`src/rtl/loop_iter_gen.sv`:
```
// Nested loop index generator: NDEPTH counters (level 0 innermost) that step one beat per accepted handshake.
// Optional build macro LOOPGEN_BREAK_EN adds i_brk, which forces level 0 to its last index for that beat.

module loop_iter_level #(
   parameter int IDX_DW = 11
) (
   input  logic              i_clk,
   input  logic              i_rst,
   input  logic              i_clr,
   input  logic              i_load,
   input  logic              i_step,
   input  logic              i_wrap,
   input  logic [IDX_DW-1:0] i_size,
   output logic [IDX_DW-1:0] o_idx,
   output logic              o_at_last
);
   localparam logic [IDX_DW-1:0] ONE = IDX_DW'(1);

   logic [IDX_DW-1:0] size_q;
   logic [IDX_DW-1:0] last;

   // a size of 0 behaves like a size of 1
   assign last      = (size_q == '0) ? '0 : size_q - ONE;
   assign o_at_last = (o_idx == last);

   always_ff @(posedge i_clk or posedge i_rst) begin
      if (i_rst) begin
         size_q <= '0;
         o_idx  <= '0;
      end else if (i_clr) begin
         o_idx  <= '0;
      end else if (i_load) begin
         size_q <= i_size;
         o_idx  <= '0;
      end else if (i_step) begin
         o_idx  <= i_wrap ? '0 : o_idx + ONE;
      end
   end
endmodule

module loop_iter_gen #(
   parameter int NDEPTH = 3,
   parameter int IDX_DW = 11
) (
   input  logic                          i_clk,
   input  logic                          i_rst,
   input  logic                          i_start,
   input  logic                          i_clr,
`ifdef LOOPGEN_BREAK_EN
   input  logic                          i_brk,
`endif
   input  logic [NDEPTH-1:0][IDX_DW-1:0] i_loopSize,
   output logic [NDEPTH-1:0][IDX_DW-1:0] o_idx,
   output logic                          o_dval,
   input  logic                          i_rdy,
   output logic [NDEPTH-1:0]             o_loopEnd,
   output logic                          o_busy,
   output logic                          o_done
);
   localparam logic [1:0] S_IDLE = 2'd0;
   localparam logic [1:0] S_RUN  = 2'd1;
   localparam logic [1:0] S_DONE = 2'd2;

   logic [1:0]        state, state_nxt;
   logic [NDEPTH-1:0] at_last;
   logic [NDEPTH-1:0] chain;
   logic [NDEPTH-1:0] step;
   logic              run, beat, load, fin, lvl0_last;

   assign run  = (state == S_RUN);
   assign beat = run & i_rdy;
   assign load = (state == S_IDLE) & i_start & ~i_clr;
   assign fin  = beat & chain[NDEPTH-1];

`ifdef LOOPGEN_BREAK_EN
   assign lvl0_last = at_last[0] | i_brk;
`else
   assign lvl0_last = at_last[0];
`endif

   assign chain[0] = lvl0_last;
   assign step[0]  = beat & ~chain[NDEPTH-1];

   // level k advances only when every inner level is wrapping this beat
   for (genvar k = 1; k < NDEPTH; k++) begin : g_chain
      assign chain[k] = chain[k-1] & at_last[k];
      assign step[k]  = beat & ~chain[NDEPTH-1] & chain[k-1];
   end

   for (genvar k = 0; k < NDEPTH; k++) begin : g_lvl
      loop_iter_level #(.IDX_DW(IDX_DW)) u_lvl (
         .i_clk     (i_clk),
         .i_rst     (i_rst),
         .i_clr     (i_clr),
         .i_load    (load),
         .i_step    (step[k]),
         .i_wrap    (chain[k]),
         .i_size    (i_loopSize[k]),
         .o_idx     (o_idx[k]),
         .o_at_last (at_last[k])
      );
   end

   always_comb begin
      state_nxt = state;
      if (i_clr) begin
         state_nxt = S_IDLE;
      end else begin
         case (state)
            S_IDLE:  if (i_start) state_nxt = S_RUN;
            S_RUN:   if (fin) state_nxt = S_DONE;
            S_DONE:  state_nxt = S_IDLE;
            default: state_nxt = S_IDLE;
         endcase
      end
   end

   always_ff @(posedge i_clk or posedge i_rst) begin
      if (i_rst) state <= S_IDLE;
      else       state <= state_nxt;
   end

   assign o_dval    = run;
   assign o_busy    = (state != S_IDLE);
   assign o_done    = (state == S_DONE);
   assign o_loopEnd = run ? chain : '0;
endmodule

```
`config.mk`:
```
export PLATFORM = ihp-sg13g2
export DESIGN_NAME = loop_iter_gen
export DESIGN_NICKNAME = d
export VERILOG_FILES = /design/src/rtl/loop_iter_gen.sv
export SDC_FILE = /design/constraint.sdc
export NUM_CORES = 1
export LEC_CHECK = 0
export BUFFER_PORTS_ARGS = -buffer_cell sg13g2_buf_1
export CAP_MARGIN = 5
export CORE_MARGIN = 35
export CORE_UTILIZATION = 26
export CTS_CLUSTER_DIAMETER = 50
export DETAILED_ROUTE_END_ITERATION = 6
export PLACE_DENSITY = 0.52
export SLEW_MARGIN = 15
export SYNTH_ARGS = -nofsm -noshare
export SYNTH_HDL_FRONTEND = slang
export SYNTH_HIERARCHICAL = 1
export SYNTH_SLANG_ARGS = --single-unit
```
`constraint.sdc`:
```
create_clock -name i_clk -period 6.5 [get_ports i_clk]
set_input_delay 0.65 -clock i_clk [delete_from_list [all_inputs] [get_ports i_clk]]
set_output_delay 0.65 -clock i_clk [all_outputs]
set_load 0.01 [all_outputs]
```
==> results.cfg, run 1 <==
[critical_path]
critPathKind = register to output pin
end_kind = output pin
critical_path.max_fanout = 8
critPathRequiredTime_ns = 5.85
arrival_ns = 2.21
crit_path_start_kind = register

[floorplan]
io_pins = 77
die_area_um2 = 60100
nWellTaps = 0
fp.dieW_um = 245
num_rows = 45
coreArea_um2 = 29700
die_h_um = 245
start_util = 0.268

[yosys]
yosys_warnings = 6
netlist_top_cells_area = dfrbpq_1 42%, mux2_1 8.9%, nor2_1 5.6%
synthMuxAreaShare = 0.0888
avgSynthCellArea_um2 = 16.0
synth_xor_xnor_area_share = 0.0820
seq_area_frac_synth = 0.418
netlist.top_cell.by_area = dfrbpq_1
yosysMostFrequentCell = dfrbpq_1
synthCells = 497
synth_compound_area_frac = 0.0803
synth_comb_area_leader = simple AND/OR/NAND/NOR gates
synth-simple-area-share = 0.293
post_synth_instance_area_um2 = 7970
yosysTopAreaCellShare = 0.418
ys_types = 31
synthTopCellsByCount = 68 x dfrbpq_1, 61 x nor2_1, 39 x mux2_1, 39 x o21ai_1, 34 x nand2_1
synth-seq-cells = 68
synth_nets = 535
ys.flop_type = dfrbpq_1

[timing]
slew_viol_final = 0
rsz0062_at_grt = false
setup_viol = 0
finalHoldViolCount = 0
finalWorstSetupSlack_ns = 3.64
slew-limit-headroom = 0.820
skew_ns = 0.00383
setup_tns_ns = 0
drv_fanout = 1
worst_slew_pin_slew_ns = 0.451
hold_slack_ns = 0.332
post-route-period-util = 0.441
max_freq_ghz = 0.349
fin_crit_ns = 2.86

[cells_and_area]
area_delta_synth_final_pct = 16.3
final_net_count = 637
diodes = 0
drive_above_1_share = 0.0476
fillerInstances = 1976
design_area_um2 = 9270

[routing]
drtIter0Drc = 186
drc = 0
antenna_left = 0
via_count = 3849
dr.pass1.iters = 4
via_per_inst = 6.32
wl_per_cell_um = 30.7
totalWireLength_um = 18700

[power]
p_switching_w = 0.000290
p_leak_nw = 1320
peakVddDrop_v = 0.00122
p_clk_frac = 0.391
p_seq_frac = 0.484
p_total_w = 0.00138
p_per_area_nw_per_um2 = 149
netSwitchingFraction = 0.210
internal_power_w = 0.00109
p_comb_frac = 0.125

[grt]
grt_max_degree = 17
grt_antenna_before_repair = 0
grt.overflow.total = 0
track_usage = 0.0416
grt_pass1_wl_um = 28100
grt_pass1_vias = 3878

[clocking]
cts_setup_buffers = 0
cts-resized-gates = 0
htreeDepth = 4
postCtsHoldBufs = 0
cts_buffers = 17
clk_latency_ns = 0.30
cts_tree = done
cts_sinks = 68
clk_path_buf_depth = 2
cts.clk_slew.worst_paths_ns = 0.03
clockRootBuffer = buf_8

[placement]
preCtsSetupSlack_ns = 3.68
port_buffers = 76
dp_hpwl_um = 14700
place_congestion = 0.505
placed_area_um2 = 8460

[outcome]
status = finished with violations
violations = max-fanout violations

[min_path]
hp-class = register to register

[run]
drv_cap = 0
==> registers in the layout, indices dropped and copies added, names as in the netlist <==
register            count
g_lvl.u_lvl/o_idx      33
g_lvl.u_lvl/size_q     33
state                   2
==> routing by layer <==
layer / up-vias / global-route usage / wire length, um
Metal5: - / 0 / 0
Metal4: 0 / 0 / 379
Metal3: 80 / 0.0623 / 7790
Metal2: 1760 / 0.109 / 10500
Metal1: 2009 / - / -
==> worst paths after layout <==
check                                                      from                                   end  slack (ns)  cells past startpoint
min                        g_lvl[0].u_lvl/size_q[0]$_DFFE_PP0P_  g_lvl[0].u_lvl/size_q[0]$_DFFE_PP0P_        0.33                      1
min in group asynchronous                                 i_rst                  state[0]$_DFFE_PP0P_        0.64                      2
max reg2reg                g_lvl[0].u_lvl/size_q[0]$_DFFE_PP0P_  g_lvl[2].u_lvl/o_idx[10]$_DFFE_PP0P_        3.65                     14
max                        g_lvl[0].u_lvl/size_q[0]$_DFFE_PP0P_                          o_loopEnd[2]        3.64                     10
max in group asynchronous                                 i_rst   g_lvl[0].u_lvl/o_idx[6]$_DFFE_PP0P_        5.12                      4
min reg2reg                g_lvl[0].u_lvl/size_q[0]$_DFFE_PP0P_  g_lvl[0].u_lvl/size_q[0]$_DFFE_PP0P_        0.33                      1
==> area by class of cell <==
cell class	count	area, um^2	area share
clock inverter	12	65.3	0.00704
sequential	68	3330	0.359
multi-input combinational	398	4340	0.468
inverter	22	122	0.0131
clock buffer	17	749	0.0808
timing repair buffer	92	668	0.0720
==> cell families (layout without fill, tap and decap cells) <==
group	after synthesis	in the layout
buffers and inverters	31	143
DFF	68	68
xor gates and xnor gates	45	45
and+or+nand+nor	250	250
AOI/OAI and AO/OA	64	64
muxes	39	39
==> critical path, cell delays in order (launching register included) <==
cell and delay [ns]:
dfrbpq_1 0.19, buf_1 0.14, nor4_2 0.27, nand3_1 0.29, nand2b_1 0.09, o21ai_1 0.09
nor4_2 0.15, and3_1 0.24, nand3_1 0.18, nor2_1 0.13, buf_1 0.14
==> power groups by stage <==
stage	combinational (W)	sequential [W]	clock (W)
CTS	0.000173	0.000666	0.000551
floorplan	0.000156	0.000658	0
finish	0.000172	0.000666	0.000539
detailed placement	0.000172	0.000671	0
global placement	0.000169	0.000669	0
global route	0.000191	0.000672	0.000570
==> placed cells by master, fill, tap and decap left out, drive strengths merged <==
cell / count
a21o: 6
a21oi: 6
a221oi: 4
a22oi: 9
and2: 10
and3: 6
and4: 3
buf: 109
dfrbpq: 68
inv: 34
mux2: 39
nand2: 34
nand2b: 16
nand3: 25
nand3b: 7
nand4: 12
nor2: 61
nor2b: 10
nor3: 31
nor4: 9
o21ai: 39
or2: 14
or3: 9
or4: 3
xnor2: 21
xor2: 24
==> through the flow <==
stage,utilization,cells
finish,0.312,609
global route,0.312,609
CTS,0.312,609
detailed placement,0.285,580
global placement,0.285,580
floorplan,-,497
Power figures use the tool's default switching activity.
==> inputs of run 2 (changes only) <==
==> constraint.sdc (replaced) <==
create_clock -name i_clk -period 2.85 [get_ports i_clk]
set_input_delay 0.285 -clock i_clk [delete_from_list [all_inputs] [get_ports i_clk]]
set_output_delay 0.285 -clock i_clk [all_outputs]
set_load 0.01 [all_outputs]
==> run 2 against run 1 <==
Against the previous run: the run still ends with max-fanout violations unresolved; core utilization increased by 0.10 points; cell count is 0.49% higher; via count is 1.7% lower; clock skew increased by 0.0016 ns; power grew 130%; sequential share of layout area shrank 0.12 points; die area unchanged; setup slack got worse by 3.3 ns; largest cell class unchanged; sequential power up 130%; sequential cell count unchanged.
==> results.cfg, run 2 (synthesis gave the netlist of run 1 again) <==
[cells_and_area]
final_common_cell = buf_1
layout_common_cells = 93 x buf_1, 68 x dfrbpq_1, 61 x nor2_1
diodes = 0
area_delta_synth_final_pct = 16.7
final_net_count = 640
multi_input_area_um2 = 4340
seqCellArea_um2 = 3330
instances_no_fill = 612
top_regs = g_lvl.u_lvl/o_idx: 33 flops, g_lvl.u_lvl/size_q: 33 flops, state: 2 flops
fillerInstances = 1985
drive_above_1_share = 0.0507

[critical_path]
rr_startpoint = g_lvl[1].u_lvl/size_q[1]$_DFFE_PP0P_
crit_path_start_kind = register
end_kind = register
critPathRequiredTime_ns = 3.03
cpMostUsedCell = nor2_1
critical_path.max_fanout = 8
arrival_ns = 2.72
critPathKind = register to register
cp_slowest_cell = nor4_2
slowest_delay_ns = 0.31
worstPathCellList = nor4_2, nand3_1, nand4_1, mux2_1, a22oi_1, and3_1, nand3_1, inv_2, nor2_1, nor2_1, nor3_1, nand4_1, xor2_1, nor2_1
cp-startpoint = g_lvl[1].u_lvl/size_q[1]$_DFFE_PP0P_

[outcome]
violations = max-fanout violations
status = finished with violations

[min_path]
hp-class = input port to register
hold_start = i_loopSize[21]

[grt]
grt_max_degree = 17
grt_pass1_wl_um = 27700
track_usage = 0.0409
grt_pass1_vias = 3813
grt.overflow.total = 0
grt_antenna_before_repair = 0

[timing]
max_freq_ghz = 0.393
drv_fanout = 1
setup_tns_ns = 0
fin_crit_ns = 2.55
post-route-period-util = 0.894
setup_viol = 0
rsz0062_at_grt = false
slew-limit-headroom = 0.843
slew_viol_final = 0
finalHoldViolCount = 0
worst_slew_pin_slew_ns = 0.393
skew_ns = 0.00545

[power]
peakVddDrop_v = 0.00268
p_total_w = 0.00313
p_per_area_nw_per_um2 = 336
p_leak_nw = 1320

[routing]
metal4WireLength_um = 483
wl_metal3_um = 7620
antenna_left = 0
via_count = 3783
via_per_inst = 6.18
drtIter0Drc = 165
dr.pass1.iters = 4
wl_metal2_um = 10200
wl_per_cell_um = 29.8
drc = 0
totalWireLength_um = 18300

[floorplan]
fp.dieW_um = 245
coreArea_um2 = 29700
io_pins = 77
die_area_um2 = 60100
start_util = 0.268
nWellTaps = 0
num_rows = 45
die_h_um = 245

[placement]
port_buffers = 76
dp_hpwl_um = 14600
place_inst = 581
place_congestion = 0.504

[run]
drv_cap = 0

[clocking]
cts_tree = done
cts_buffers = 17
clk_latency_ns = 0.30
clockRootBuffer = buf_8
clk_path_buf_depth = 2
cts.clk_slew.worst_paths_ns = 0.03
htreeDepth = 4
cts-resized-gates = 0
cts_sinks = 68
[run 2: cell count changes in the layout (fill, tap and decap cells not counted), sizes merged]
cell,delta
buf,+3
[run 2: area by class of cell]
cell class / count / area share
clock buffer: 17 / 0.0805
multi-input combinational: 398 / 0.466
clock inverter: 12 / 0.00702
inverter: 22 / 0.0131
timing repair buffer: 95 / 0.0751
sequential: 68 / 0.358
[run 2: path summary, 6_finish.rpt]
kind / endpoint / slack [ns] / depth (start not counted)
setup / recovery: g_lvl[0].u_lvl/o_idx[10]$_DFFE_PP0P_ / 0.30 / 14
setup reg to reg: g_lvl[0].u_lvl/o_idx[10]$_DFFE_PP0P_ / 0.30 / 14
max in group asynchronous: g_lvl[2].u_lvl/size_q[5]$_DFFE_PP0P_ / 1.93 / 4
min in group asynchronous: state[1]$_DFFE_PP0P_ / 0.27 / 2
hold / removal: g_lvl[1].u_lvl/size_q[10]$_DFFE_PP0P_ / 0.14 / 3
hold reg to reg: g_lvl[1].u_lvl/size_q[6]$_DFFE_PP0P_ / 0.34 / 1
[run 2: worst max-delay path, delay by kind of cell (launching register included)]
kind / cells / cell delay [ns]
simple gates: 10 / 1.77
flops: 1 / 0.25
xor+xnor: 1 / 0.13
mux: 1 / 0.11
buf+inv: 1 / 0.08
compound gates: 1 / 0.07
[run 2: routing by layer]
metal / part of all wire / up-vias / track usage
Metal5: 0 / - / 0
Metal4: 0.026 / 0 / 0.000492
Metal2: 0.56 / 1684 / 0.105
Metal3: 0.42 / 72 / 0.0629
Metal1: - / 2027 / -
[run 2: per-stage QoR]
stage / hold slack, ns / cell area [um^2] / setup WS [ns] / util
after global routing: 0.124 / 9300 / 0.0189 / 0.313
after floorplan: 0.320 / 7970 / 0.546 / -
after CTS: 0.110 / 9280 / 0.291 / 0.312
after detailed placement: 0.336 / 8470 / 0.306 / 0.285
after global placement: 0.339 / 8470 / 0.426 / 0.285
final: 0.138 / 9300 / 0.302 / 0.313
[run 2: timing repair]
item	4_1_cts	5_1_grt
endpoints found under the setup margin	0	1
setup buffers	0	2
hold buffers	0	0
hold endpoints to repair	0	0
[run 2: power by group]
part	switching [W]	internal, W	total (W)
registers	0.0000958	0.00142	0.00152
clock network	0.000366	0.000852	0.00122
logic	0.000188	0.000204	0.000391
==> inputs of run 3 (changes only) <==
--- a/config.mk
+++ b/config.mk
@@ -7,11 +7,13 @@
 export LEC_CHECK = 0
 export BUFFER_PORTS_ARGS = -buffer_cell sg13g2_buf_1
 export CAP_MARGIN = 5
+export CELL_PAD_IN_SITES_DETAIL_PLACEMENT = 1
+export CELL_PAD_IN_SITES_GLOBAL_PLACEMENT = 1
 export CORE_MARGIN = 35
-export CORE_UTILIZATION = 26
+export CORE_UTILIZATION = 30
 export CTS_CLUSTER_DIAMETER = 50
 export DETAILED_ROUTE_END_ITERATION = 6
-export PLACE_DENSITY = 0.52
+export PLACE_DENSITY = 0.66
 export SLEW_MARGIN = 15
 export SYNTH_ARGS = -nofsm -noshare
 export SYNTH_HDL_FRONTEND = slang
==> run 3 against run 2 <==
Against the previous run: the flow still finishes with violations (max-fanout violations); register-to-register slack got worse by 0.04 ns; maximum frequency decreased by 1.4%; power up 0.49%; critical endpoint is now g_lvl[2].u_lvl/o_idx[10]$_DFFE_PP0P_.
==> results.cfg, run 3 (synthesis gave the netlist of run 1 again) <==
[timing]
fin_crit_ns = 2.58
slew-limit-headroom = 0.826
finalHoldViolCount = 0
drv_fanout = 1
rsz0062_at_grt = false
slew_viol_final = 0
post-route-period-util = 0.906
setup_viol = 0
skew_ns = 0.00292
worst_slew_pin_slew_ns = 0.435
setup_tns_ns = 0
max_freq_ghz = 0.387

[min_path]
hp-class = input port to register

[clocking]
cts_setup_buffers = 0
cts_tree = done
cts_buffers = 17
cts.clk_slew.worst_paths_ns = 0.03
cts-resized-gates = 0
cts_sinks = 68
clk_latency_ns = 0.30
clk_path_buf_depth = 2
clockRootBuffer = buf_8
htreeDepth = 4
postCtsHoldBufs = 0

[grt]
grt_pass1_vias = 4127
grt_max_degree = 17
grt_pass1_wl_um = 29300
grt_antenna_before_repair = 0
track_usage = 0.0475
grt.overflow.total = 0

[floorplan]
fp.dieW_um = 233
nWellTaps = 0
die_h_um = 233
num_rows = 42
coreArea_um2 = 25800
io_pins = 77
start_util = 0.309
die_area_um2 = 54300

[critical_path]
crit_family = simple AND/OR/NAND/NOR gates
slowest_delay_ns = 0.30
arrival_ns = 2.76
end_kind = register
crit_path_start_kind = register
cp_slowest_cell = nand3_1
critPathKind = register to register
critPathRequiredTime_ns = 3.03
worstPathCellList = nor4_2, nand3_1, nand2b_1, o21ai_1, nor4_2, and3_1, nand2_1, nor3_1, nor2_1, nor3_1, nand4_1, xor2_1, nor2_1
critical_path.max_fanout = 8
cp_num_buf_inv = 0

[cells_and_area]
area_delta_synth_final_pct = 16.6
final_common_cell = buf_1
fin_util = 0.360
diodes = 0
fillerInstances = 1861
seqCellArea_um2 = 3330
top_regs = g_lvl.u_lvl/o_idx: 33 flops, g_lvl.u_lvl/size_q: 33 flops, state: 2 flops
multi_input_area_um2 = 4340
drive_above_1_share = 0.0474
instances_no_fill = 612
final_net_count = 640
layout_common_cells = 95 x buf_1, 68 x dfrbpq_1, 61 x nor2_1

[placement]
port_buffers = 76
place_inst = 583
place_congestion = 0.529
dp_hpwl_um = 15400

[run]
drv_cap = 0

[routing]
totalWireLength_um = 19300
wl_per_cell_um = 31.6
via_per_inst = 6.32
antenna_left = 0
drtIter0Drc = 179
drc = 0
dr.pass1.iters = 4
via_count = 3865

[power]
p_total_w = 0.00314
p_per_area_nw_per_um2 = 338
p_leak_nw = 1020
peakVddDrop_v = 0.00672

[outcome]
status = finished with violations
violations = max-fanout violations
[run 3: cell count changes in the layout (fill, tap and decap cells not counted)]
cell	change
buf_1	+2
buf_2	-1
buf_4	-1
[run 3: through the flow]
stage	setup slack [ns]	hold slack, ns	instance area, um^2
after global routing	0.0709	0.124	9300
after detailed placement	0.340	0.350	8480
final	0.267	0.140	9300
after CTS	0.296	0.116	9300
after floorplan	0.546	0.320	7970
after global placement	0.364	0.340	8480
[run 3: worst min-delay path, stage by stage]
cell and delay, ns:
buf_1 0.05, nand2_1 0.03, o21ai_1 0.04
[run 3: final timing paths]
path | from | slack (ns) | depth (start not counted) | end
min reg2reg | g_lvl[0].u_lvl/size_q[6]$_DFFE_PP0P_ | 0.35 | 1 | g_lvl[0].u_lvl/size_q[6]$_DFFE_PP0P_
min in group asynchronous | i_rst | 0.29 | 2 | state[1]$_DFFE_PP0P_
max in group asynchronous | i_rst | 2.02 | 4 | g_lvl[1].u_lvl/o_idx[8]$_DFFE_PP0P_
min | i_loopSize[20] | 0.14 | 3 | g_lvl[1].u_lvl/size_q[9]$_DFFE_PP0P_
max | g_lvl[0].u_lvl/size_q[1]$_DFFE_PP0P_ | 0.27 | 13 | g_lvl[2].u_lvl/o_idx[10]$_DFFE_PP0P_
max reg2reg | g_lvl[0].u_lvl/size_q[1]$_DFFE_PP0P_ | 0.27 | 13 | g_lvl[2].u_lvl/o_idx[10]$_DFFE_PP0P_
[run 3: cell type report]
type	count	area share
multi-input cells	398	0.467
flip-flops and latches	68	0.358
clock buffers	17	0.0806
repair buffers	95	0.0742
inverters	22	0.0131
clock inverters	12	0.00703
[run 3: metal layers]
layer / part of all wire / wire length [um] / GRT usage
Metal2: 0.53 / 10200 / 0.114
Metal5: 0 / 0 / 0
Metal3: 0.46 / 8960 / 0.0797
Metal4: 0.0098 / 190 / 0
[run 3: where the power goes]
part	switching, W	internal [W]	total, W
clock	0.000365	0.000852	0.00122
sequential	0.0000977	0.00142	0.00152
combinational	0.000202	0.000204	0.000406
total	0.000665	0.00248	0.00314
